## src/rtl/alu_seq_pkg.sv

```systemverilog
// Shared widths, ALU op codes and sequencer state type for alu_sequencer.
package alu_seq_pkg;

    localparam int unsigned DATA_W   = 4;
    localparam int unsigned ADDR_W   = 2;
    localparam int unsigned NUM_REGS = 4;
    localparam int unsigned OP_W     = 3;
    localparam int unsigned CNT_W    = 4;

    // Control code bit 2 = L, bit 1 = M, bit 0 = N on the ALU.
    localparam logic [OP_W-1:0] OP_NEGA = 3'b000;
    localparam logic [OP_W-1:0] OP_NEGB = 3'b001;
    localparam logic [OP_W-1:0] OP_ADD  = 3'b010;
    localparam logic [OP_W-1:0] OP_SUB  = 3'b011;
    localparam logic [OP_W-1:0] OP_AND  = 3'b100;
    localparam logic [OP_W-1:0] OP_OR   = 3'b101;
    localparam logic [OP_W-1:0] OP_MUL  = 3'b110;
    localparam logic [OP_W-1:0] OP_XOR  = 3'b111;

    typedef enum logic {
        S_IDLE   = 1'b0,
        S_SETTLE = 1'b1
    } state_e;

endpackage

```

## src/rtl/alu_seq_regfile.sv

```systemverilog
// 4x4 register file: two combinational read ports, one synchronous write port
// shared between loads and ALU write-back.
module alu_seq_regfile
    import alu_seq_pkg::*;
(
    input  logic              clk_i,
    input  logic              reset_i,
    input  logic [ADDR_W-1:0] rd_addr_a_i,
    input  logic [ADDR_W-1:0] rd_addr_b_i,
    output logic [DATA_W-1:0] rd_data_a_o,
    output logic [DATA_W-1:0] rd_data_b_o,
    input  logic              load_we_i,
    input  logic [ADDR_W-1:0] load_addr_i,
    input  logic [DATA_W-1:0] load_data_i,
    input  logic              wb_we_i,
    input  logic [ADDR_W-1:0] wb_addr_i,
    input  logic [DATA_W-1:0] wb_data_i
);

    logic [DATA_W-1:0] regs_q [NUM_REGS];

    assign rd_data_a_o = regs_q[rd_addr_a_i];
    assign rd_data_b_o = regs_q[rd_addr_b_i];

    // Loads only happen in IDLE and write-back only leaves SETTLE, so the two
    // enables are never high together; load still wins if they were.
    always_ff @(posedge clk_i) begin
        if (reset_i) begin
            for (int unsigned i = 0; i < NUM_REGS; i++) begin
                regs_q[i] <= '0;
            end
        end else if (load_we_i) begin
            regs_q[load_addr_i] <= load_data_i;
        end else if (wb_we_i) begin
            regs_q[wb_addr_i] <= wb_data_i;
        end
    end

endmodule

```

## src/rtl/alu_sequencer.sv

```systemverilog
// Initiator-side sequencer for the 4-bit ripple ALU. Optional result flags
// (res_zero/res_neg) are built when ALU_SEQ_FLAGS_EN is defined.
module alu_sequencer
    import alu_seq_pkg::*;
#(
    parameter int unsigned SETTLE_CYCLES = 2
) (
    input  logic              clk,
    input  logic              reset,
    input  logic              load_valid,
    output logic              load_ready,
    input  logic [ADDR_W-1:0] load_addr,
    input  logic [DATA_W-1:0] load_data,
    input  logic              instr_valid,
    output logic              instr_ready,
    input  logic [OP_W-1:0]   instr_op,
    input  logic [ADDR_W-1:0] instr_ra,
    input  logic [ADDR_W-1:0] instr_rb,
    input  logic [ADDR_W-1:0] instr_rd,
    output logic [DATA_W-1:0] alu_a,
    output logic [DATA_W-1:0] alu_b,
    output logic [OP_W-1:0]   alu_c,
    input  logic [DATA_W-1:0] alu_s,
    output logic              res_valid,
    output logic [DATA_W-1:0] res_data,
    output logic [ADDR_W-1:0] res_rd
`ifdef ALU_SEQ_FLAGS_EN
    ,
    output logic              res_zero,
    output logic              res_neg
`endif
);

    localparam logic [CNT_W-1:0] SETTLE_INIT = CNT_W'(SETTLE_CYCLES);

    state_e            state_q, state_d;
    logic [CNT_W-1:0]  cnt_q, cnt_d;
    logic [DATA_W-1:0] alu_a_q, alu_a_d;
    logic [DATA_W-1:0] alu_b_q, alu_b_d;
    logic [OP_W-1:0]   alu_c_q, alu_c_d;
    logic [ADDR_W-1:0] rd_q, rd_d;
    logic              res_valid_q, res_valid_d;
    logic [DATA_W-1:0] res_data_q, res_data_d;
    logic [ADDR_W-1:0] res_rd_q, res_rd_d;
`ifdef ALU_SEQ_FLAGS_EN
    logic              res_zero_q, res_zero_d;
    logic              res_neg_q, res_neg_d;
`endif

    logic              load_we;
    logic              wb_we;
    logic [DATA_W-1:0] rf_data_a;
    logic [DATA_W-1:0] rf_data_b;

    alu_seq_regfile u_regfile (
        .clk_i       (clk),
        .reset_i     (reset),
        .rd_addr_a_i (instr_ra),
        .rd_addr_b_i (instr_rb),
        .rd_data_a_o (rf_data_a),
        .rd_data_b_o (rf_data_b),
        .load_we_i   (load_we),
        .load_addr_i (load_addr),
        .load_data_i (load_data),
        .wb_we_i     (wb_we),
        .wb_addr_i   (rd_q),
        .wb_data_i   (alu_s)
    );

    always_comb begin
        state_d     = state_q;
        cnt_d       = cnt_q;
        alu_a_d     = alu_a_q;
        alu_b_d     = alu_b_q;
        alu_c_d     = alu_c_q;
        rd_d        = rd_q;
        res_valid_d = 1'b0;
        res_data_d  = res_data_q;
        res_rd_d    = res_rd_q;
`ifdef ALU_SEQ_FLAGS_EN
        res_zero_d  = res_zero_q;
        res_neg_d   = res_neg_q;
`endif
        load_we     = 1'b0;
        wb_we       = 1'b0;

        unique case (state_q)
            S_IDLE: begin
                if (load_valid) begin
                    load_we = 1'b1;
                end else if (instr_valid) begin
                    alu_a_d = rf_data_a;
                    alu_b_d = rf_data_b;
                    alu_c_d = instr_op;
                    rd_d    = instr_rd;
                    cnt_d   = SETTLE_INIT;
                    state_d = S_SETTLE;
                end
            end
            S_SETTLE: begin
                cnt_d = cnt_q - 1'b1;
                if (cnt_q == CNT_W'(1)) begin
                    res_data_d  = alu_s;
                    res_rd_d    = rd_q;
                    res_valid_d = 1'b1;
                    wb_we       = 1'b1;
`ifdef ALU_SEQ_FLAGS_EN
                    res_zero_d  = (alu_s == '0);
                    res_neg_d   = alu_s[DATA_W-1];
`endif
                    state_d     = S_IDLE;
                end
            end
            default: state_d = S_IDLE;
        endcase
    end

    always_ff @(posedge clk) begin
        if (reset) begin
            state_q     <= S_IDLE;
            cnt_q       <= '0;
            alu_a_q     <= '0;
            alu_b_q     <= '0;
            alu_c_q     <= '0;
            rd_q        <= '0;
            res_valid_q <= 1'b0;
            res_data_q  <= '0;
            res_rd_q    <= '0;
`ifdef ALU_SEQ_FLAGS_EN
            res_zero_q  <= 1'b0;
            res_neg_q   <= 1'b0;
`endif
        end else begin
            state_q     <= state_d;
            cnt_q       <= cnt_d;
            alu_a_q     <= alu_a_d;
            alu_b_q     <= alu_b_d;
            alu_c_q     <= alu_c_d;
            rd_q        <= rd_d;
            res_valid_q <= res_valid_d;
            res_data_q  <= res_data_d;
            res_rd_q    <= res_rd_d;
`ifdef ALU_SEQ_FLAGS_EN
            res_zero_q  <= res_zero_d;
            res_neg_q   <= res_neg_d;
`endif
        end
    end

    assign load_ready  = (state_q == S_IDLE);
    assign instr_ready = (state_q == S_IDLE) && !load_valid;
    assign alu_a       = alu_a_q;
    assign alu_b       = alu_b_q;
    assign alu_c       = alu_c_q;
    assign res_valid   = res_valid_q;
    assign res_data    = res_data_q;
    assign res_rd      = res_rd_q;
`ifdef ALU_SEQ_FLAGS_EN
    assign res_zero    = res_zero_q;
    assign res_neg     = res_neg_q;
`endif

endmodule

```

## config.mk

```make
export PLATFORM = ihp-sg13g2
export DESIGN_NAME = alu_sequencer
export DESIGN_NICKNAME = d
export VERILOG_FILES = /design/src/rtl/alu_seq_pkg.sv /design/src/rtl/alu_seq_regfile.sv /design/src/rtl/alu_sequencer.sv
export SDC_FILE = /design/constraint.sdc
export NUM_CORES = 1
export LEC_CHECK = 0
export BUFFER_PORTS_ARGS = -buffer_cell sg13g2_buf_2
export CAP_MARGIN = 20
export CORE_MARGIN = 20
export CORE_UTILIZATION = 56
export CTS_BUF_LIST = sg13g2_buf_8
export CTS_CLUSTER_DIAMETER = 150
export DETAILED_ROUTE_END_ITERATION = 8
export HOLD_SLACK_MARGIN = 0.02
export PLACE_DENSITY_LB_ADDON = 0.25
export SETUP_SLACK_MARGIN = 0.3
export SLEW_MARGIN = 25
export SYNTH_ARGS = -nofsm -noshare
export SYNTH_HDL_FRONTEND = slang
export SYNTH_SLANG_ARGS = --single-unit
```

## constraint.sdc

```tcl
create_clock -name clk -period 1.5 [get_ports clk]
set_clock_uncertainty 0.2 [all_clocks]
set_input_delay 0 -clock clk [delete_from_list [all_inputs] [get_ports clk]]
set_output_delay 0 -clock clk [all_outputs]
set_load 0.01 [all_outputs]
```

==> summary.md, run 1 <==
| Metric | Value |
|---|---|
| Status | `complete, no violations` |
| Clk root buf | `buf_8` |
| Core area | `6520 µm²` |
| First-pass GRT wire length | `12.1 mm` |
| Critical path peak fanout | `5` |
| Critical path's slowest cell | `mux2_1` |
| Yosys top cell by area | `dfrbpq_1` |
| Max-fanout violation count | `0` |
| Starting Density | `58.7%` |
| Family with the most delay on the worst path | `simple AND/OR/NAND/NOR gates` |
| CTS max path bufs | `2` |
| Top post-synthesis cells by area | `dfrbpq_1 (52%), nand2_1 (8.3%), mux4_1 (8.0%), a21oi_1 (7.3%), mux2_1 (5.7%)` |
| PwrDens | `477 nW/µm²` |
| Final Wtd Congestion | `0.520` |
| Metal4 routed WL | `270 µm` |
| Mean Syn Cell Area | `18.0 µm²` |
| Register area | `2010 µm²` |
| Worst Setup End Kind | `flip-flop` |
| DR vias/cell | `5.21` |
| # Taps | `0` |
| CTS tree | `built` |
| Initial antenna violation count | `0` |
| Leakage power | `0.113 µW` |
| Hold slack | `0.0441 ns` |
| # nets final | `366` |
| Final worst-path setup slack | `0.244 ns` |
| Ys flop type | `dfrbpq_1` |
| IO Port Bufs | `42` |
| CP Cell Sequence | `nor2b_2 -> and3_2 -> a22oi_1 -> nor3_2 -> mux2_1` |
| Critical Path Source Type | `flip-flop` |
| Synth unique cells | `27` |
| VDD IR max | `3.95 mV` |
| Fraction of layout cells with a size suffix above 1 | `22.4%` |
| Non-Filler Instances | `348` |
| Row count | `21` |
| Unrepaired setup endpoints after global routing | `yes` |
| # IOs | `43` |
| Yosys reg bits | `41` |
| # diodes | `0` |
| CTS sink count | `41` |
| Max incr delay on CP | `0.21 ns` |
| Vias in the first global route | `1868` |
| Fin crit share | `83.8%` |
| Final Hold Fails | `0` |
| Synth top area share | `52.5%` |
| Chip Height | `123 µm` |
| Post-DR wirelength/cell | `21.7 µm` |
| Max-Cap Viols | `0` |
| Setup TNS | `0 ns` |
| Clock latency on the worst-skew pair | `0.17 ns` |
| Req. time, crit path | `1.35 ns` |
| Final WL | `7.55 mm` |
| Vias | `1812` |
| CP Data Arrival Time | `1.11 ns` |
| Synth Instances | `213` |
| Grt ovf | `0` |
| Synth cell count leaders | `nand2_1 (44), dfrbpq_1 (41), a21oi_1 (31), mux2_1 (12), buf_1 (11)` |
| Placed insts | `296` |
| DIE WIDTH | `123 µm` |
| Post-synthesis sequential area ratio | `52.5%` |
| DRC | `0` |
| DRT Metal2 WL | `4.20 mm` |
| Fillers | `266` |
| Mapped Area | `3830 µm²` |
| P&R area growth vs syn | `37.7%` |
| Least-Margin Pin Slew | `0.221 ns` |
| Slew margin rel. | `91.2%` |
| DR iter-0 viols | `116` |
| Area of the multi-input gates | `1700 µm²` |
| H-tree depth | `3` |
| Pre-CTS setup slack | `0.0937 ns` |
| DRT Pass-1 Iters | `4` |
| Hold WC Path Type | `in -> reg` |
| Pin count of the biggest net entering global routing | `9` |
| Minimum clock period | `1.26 ns` |
| Max Freq | `796 MHz` |
| ANT nets after route | `0` |
| Setup violations, final | `0` |
| R2R setup slack | `0.24 ns` |
| Crit path buf inv count | `0` |
| Slew Limit Fails | `0` |
| HPWL Detailed | `5.49 mm` |
| Total CTS buffers | `9` |
| Count leader, synth | `nand2_1` |
| Total global-route track usage | `7.24%` |
| Final Core Density | `80.9%` |
| Routed length on Metal3 | `3.08 mm` |
| Synth Warn # | `1` |
| CTS clk-pin slew, worst paths | `0.03 ns` |
| Total die area | `15000 µm²` |
| Setup CP Type | `reg -> reg` |
## cell type report
type	instances	area share, %
flip-flops and latches	41	38.2
repair buffers	93	18.4
clock buffers	9	4.03
multi-input cells	149	32.2
inverters	8	0.826
tie cells	41	5.65
clock inverters	7	0.723
## layer usage
layer | global-route usage (%) | part of all wire [%]
Metal3 | 10.3 | 41
Metal2 | 19.8 | 56
Metal5 | 0 | 0
Metal4 | 0.0927 | 3.6
## final timing paths
path / to / depth (start not counted) / start
min: res_data[0] / 3 / reset
max: u_regfile.regs_q[1][0] / 5 / cnt_q[0]
max reg2reg: u_regfile.regs_q[1][0] / 5 / cnt_q[0]
min reg2reg: alu_c[1] / 2 / alu_c[1]
## kinds of logic after synthesis
kind of cell	after synthesis	share of synthesized area, %
AOI/OAI and AO/OA	43	10.5
xor gates and xnor gates	1	0.379
buffers and inverters	22	4.31
DFF	41	52.5
muxes	20	13.7
other	1	0.190
and+or+nand+nor	85	18.5
## cells in the final DEF, fill, tap and decap left out, drive strengths merged
master | synthesis | layout
o21ai | 8 | 8
dlygate4sd3 | 0 | 21
a22oi | 2 | 2
inv | 8 | 15
and3 | 1 | 1
tiehi | 1 | 41
nand4 | 6 | 6
xnor2 | 1 | 1
and2 | 1 | 1
dfrbpq | 41 | 41
nand2b | 3 | 3
nand2 | 44 | 44
buf | 14 | 81
mux2 | 12 | 12
nand3b | 1 | 1
mux4 | 8 | 8
nor3 | 3 | 3
nor2b | 10 | 10
nor4 | 1 | 1
nand3 | 5 | 5
nor2 | 10 | 10
a21o | 2 | 2
a21oi | 31 | 31
## stage by stage
stage / cell area [µm²] / power [µW]
floorplan: 4120 / 1670
CTS: 5200 / 2520
finish: 5270 / 2510
global placement: 4490 / 1720
global route: 5270 / 2600
detailed placement: 4490 / 1720
## power breakdown
group,switching [µW],internal [µW]
sequential,15.6,1520
combinational,107,123
clock,293,454
total,416,2100
## worst min-delay path, cell delays in order
cell and delay [ns]:
buf_2 0.10, buf_1 0.21, a21oi_1 0.07
## state kept, by name, summed over array words and instances (netlist names)
| register | flops |
|---|---|
| alu_a | 4 |
| alu_b | 4 |
| alu_c | 3 |
| cnt_q | 4 |
| rd_q | 2 |
| res_data | 4 |
| res_rd | 2 |
| res_valid | 1 |
| state_q | 1 |
| u_regfile.regs_q | 16 |
## timing repair
action,in CTS,in global routing
endpoints found under the setup margin,26,33
resized for setup,13,9
hold buffers,21,0
pin swaps,9,5
setup buffers,10,5
endpoints found under the hold margin,39,0
Note: power is estimated with default switching activity, not from simulation.
==> run 2: changes to the inputs <==
- ABC_AREA: default -> 1
- clock period: 1.5 -> 1.3 ns (I/O delays scaled with it)
==> run 2 against run 1 <==
Effect of this change:
- the flow now finishes with violations (setup timing)
- synthesized cell count grew 23%
- maximum frequency shrank 4.8%
- cell count grew 20%
- synthesized area shrank 0.66%
- sequential share of layout area shrank 2.0 points
- highest routed layer unchanged
==> summary.md, run 2 <==
| Metric | Value |
|---|---|
| Setup violations, final | `4` |
| Leakage power | `0.108 µW` |
| Unrepaired setup endpoints after global routing | `yes` |
| Largest register FFs | `16` |
| Count leader, synth | `nand2_1` |
| Synth Warn # | `1` |
| Yosys top cell by area | `dfrbpq_1` |
| Post-synthesis sequential area ratio | `52.8%` |
| Clock latency on the worst-skew pair | `0.17 ns` |
| Status | `finished, violations left` |
| R2R setup slack | `-0.02 ns` |
| Cts hold-fix bufs | `21` |
| Leading cell type in the layout, fill and taps excluded | `buf_2` |
| Fin crit share | `101%` |
| Top post-synthesis cells by area | `dfrbpq_1 (53%), nand2_1 (12%), o21ai_1 (6.4%), a21oi_1 (5.7%), inv_1 (4.9%)` |
| Ys flop type | `dfrbpq_1` |
| Core area | `6520 µm²` |
| Initial antenna violation count | `0` |
| Hold path startpoint | `instr_valid` |
| Total CTS buffers | `9` |
| Synth unique cells | `22` |
| Max-Cap Viols | `0` |
| Fraction of layout cells with a size suffix above 1 | `27.9%` |
| CTS tree | `built` |
| DR iter-0 viols | `122` |
| Total die area | `15000 µm²` |
| Final Wtd Congestion | `0.537` |
| Hold slack | `0.0104 ns` |
| Final worst-path setup slack | `-0.0194 ns` |
| First-pass GRT wire length | `13.5 mm` |
| Final Core Density | `85.5%` |
| Reg with most FFs | `u_regfile.regs_q` |
| CTS max path bufs | `2` |
| Slew Limit Fails | `0` |
| FF-to-FF Start | `cnt_q[1]` |
| Synth top area share | `52.8%` |
| R2R depth | `9` |
| Least-Margin Pin Slew | `0.187 ns` |
| Placed insts | `351` |
| PwrDens | `544 nW/µm²` |
| CTS clk-pin slew, worst paths | `0.03 ns` |
| # Taps | `0` |
| RR Endpoint | `u_regfile.regs_q[2][2]` |
| Row count | `21` |
| Max incr delay on CP | `0.18 ns` |
| DRT Pass-1 Iters | `4` |
| Max Freq | `758 MHz` |
| # diodes | `0` |
| Critical path's slowest cell | `dfrbpq_2` |
| Starting Density | `58.3%` |
| Worst Setup End Kind | `flip-flop` |
| P&R area growth vs syn | `46.5%` |
| Req. time, crit path | `1.15 ns` |
| Most frequent cells in the layout | `buf_2 (50), tiehi (41), dfrbpq_1 (38), inv_1 (37), nand2_1 (36)` |
| # nets final | `437` |
| Final Hold Fails | `0` |
| VDD IR max | `5.95 mV` |
| Final Power | `3030 µW` |
| DR vias/cell | `5.37` |
| Setup CP Type | `reg -> reg` |
| Slew margin rel. | `92.5%` |
| Failing checks | `setup timing` |
| IO Port Bufs | `42` |
| CTS sink count | `41` |
| CP Data Arrival Time | `1.17 ns` |
| Mapped Area | `3800 µm²` |
| DRC | `0` |
| # IOs | `43` |
| Minimum clock period | `1.32 ns` |
| H-tree depth | `3` |
| DIE WIDTH | `122 µm` |
| Clk root buf | `buf_8` |
| Synth cell count leaders | `nand2_1 (62), dfrbpq_1 (41), inv_1 (34), o21ai_1 (27), a21oi_1 (24)` |
| Hold Path Stages | `5` |
| Non-Filler Instances | `419` |
| Yosys reg bits | `41` |
| Placed instance area | `4600 µm²` |
| ANT nets after route | `0` |
| Post-route cell area | `5570 µm²` |
| Mean Syn Cell Area | `14.5 µm²` |
| Chip Height | `122 µm` |
| Max-fanout violation count | `0` |
| Hold WC Path Type | `in -> reg` |
| Vias in the first global route | `2194` |
| Total global-route track usage | `8.36%` |
| Pin count of the biggest net entering global routing | `9` |
| Final WL | `8.94 mm` |
| Critical Path Source Type | `flip-flop` |
| Critical path peak fanout | `5` |
| Synth Instances | `263` |
| Vias | `2252` |
| Hold Path Sink | `alu_b[1]` |
| Post-DR wirelength/cell | `21.3 µm` |
| CP Cell Sequence | `inv_2 -> nor2b_2 -> nand3_1 -> buf_1 -> nor2b_1 -> nor2b_1 -> nand2_2 -> nand3_1 -> nand2_1` |
| Grt ovf | `0` |
| HPWL Detailed | `5.54 mm` |
| Fillers | `226` |
[run 2: final cells by class]
cell class	count	area (µm²)	share of cell area (%)
repair buffers	107	1110	20.0
clock buffers	9	212	3.81
clock inverters	7	38.1	0.684
inverters	37	229	4.11
flip-flops and latches	41	2010	36.2
multi-input cells	177	1660	29.9
tie cells	41	298	5.34
[run 2: worst max path at each step]
stage                     startpoint                endpoint  slack, ns  depth (start not counted)
final                       cnt_q[1]  u_regfile.regs_q[2][2]      -0.02                          9
after global routing        cnt_q[1]  u_regfile.regs_q[3][2]      -0.13                          9
after CTS                   cnt_q[1]  u_regfile.regs_q[3][1]       0.06                          8
after detailed placement     state_q  u_regfile.regs_q[3][1]     -0.007                          8
after global placement      cnt_q[0]  u_regfile.regs_q[3][1]       0.03                          8
after floorplan              state_q  u_regfile.regs_q[3][0]       0.15                          8
[run 2: cell families after synthesis]
logic type / Yosys count / synth area share (%)
flops: 41 / 52.8
compound gates: 60 / 14.8
xor+xnor: 1 / 0.382
other cells: 1 / 0.191
buf+inv: 44 / 6.83
simple gates: 116 / 25.0
[run 2: worst max-delay path, delay by kind of cell (launching register included)]
kind	cells	cell delay [ns]
simple gates	7	0.66
flops	1	0.18
buf+inv	2	0.14
[run 2: layer usage]
| layer | vias up | part of all wire [%] | GRT usage (%) | wire [µm] |
|---|---|---|---|---|
| Metal2 | 989 | 54 | 22.6 | 4780 |
| Metal4 | 0 | 5.7 | 0 | 507 |
| Metal3 | 101 | 41 | 12.1 | 3650 |
| Metal5 | - | 0 | 0 | 0 |
| Metal1 | 1162 | - | - | - |
[run 2: power breakdown]
| part | internal (µW) | total [µW] | switching, µW |
|---|---|---|---|
| sequential | 1790 | 1820 | 25.8 |
| clock | 524 | 864 | 340 |
| combinational | 156 | 346 | 189 |
[run 2: stage by stage]
stage               TNS (ns)  setup slack [ns]
floorplan                  0             0.154
global placement           0            0.0269
detailed placement   -0.0124          -0.00688
CTS                        0            0.0603
global route           -1.20            -0.127
finish               -0.0608           -0.0194
[run 2: what timing repair did]
action	CTS	global route
setup endpoints to repair	37	41
hold endpoints to repair	38	1
cloned	0	0
gates resized for setup	19	16
pin swaps	27	19
setup buffers	25	6
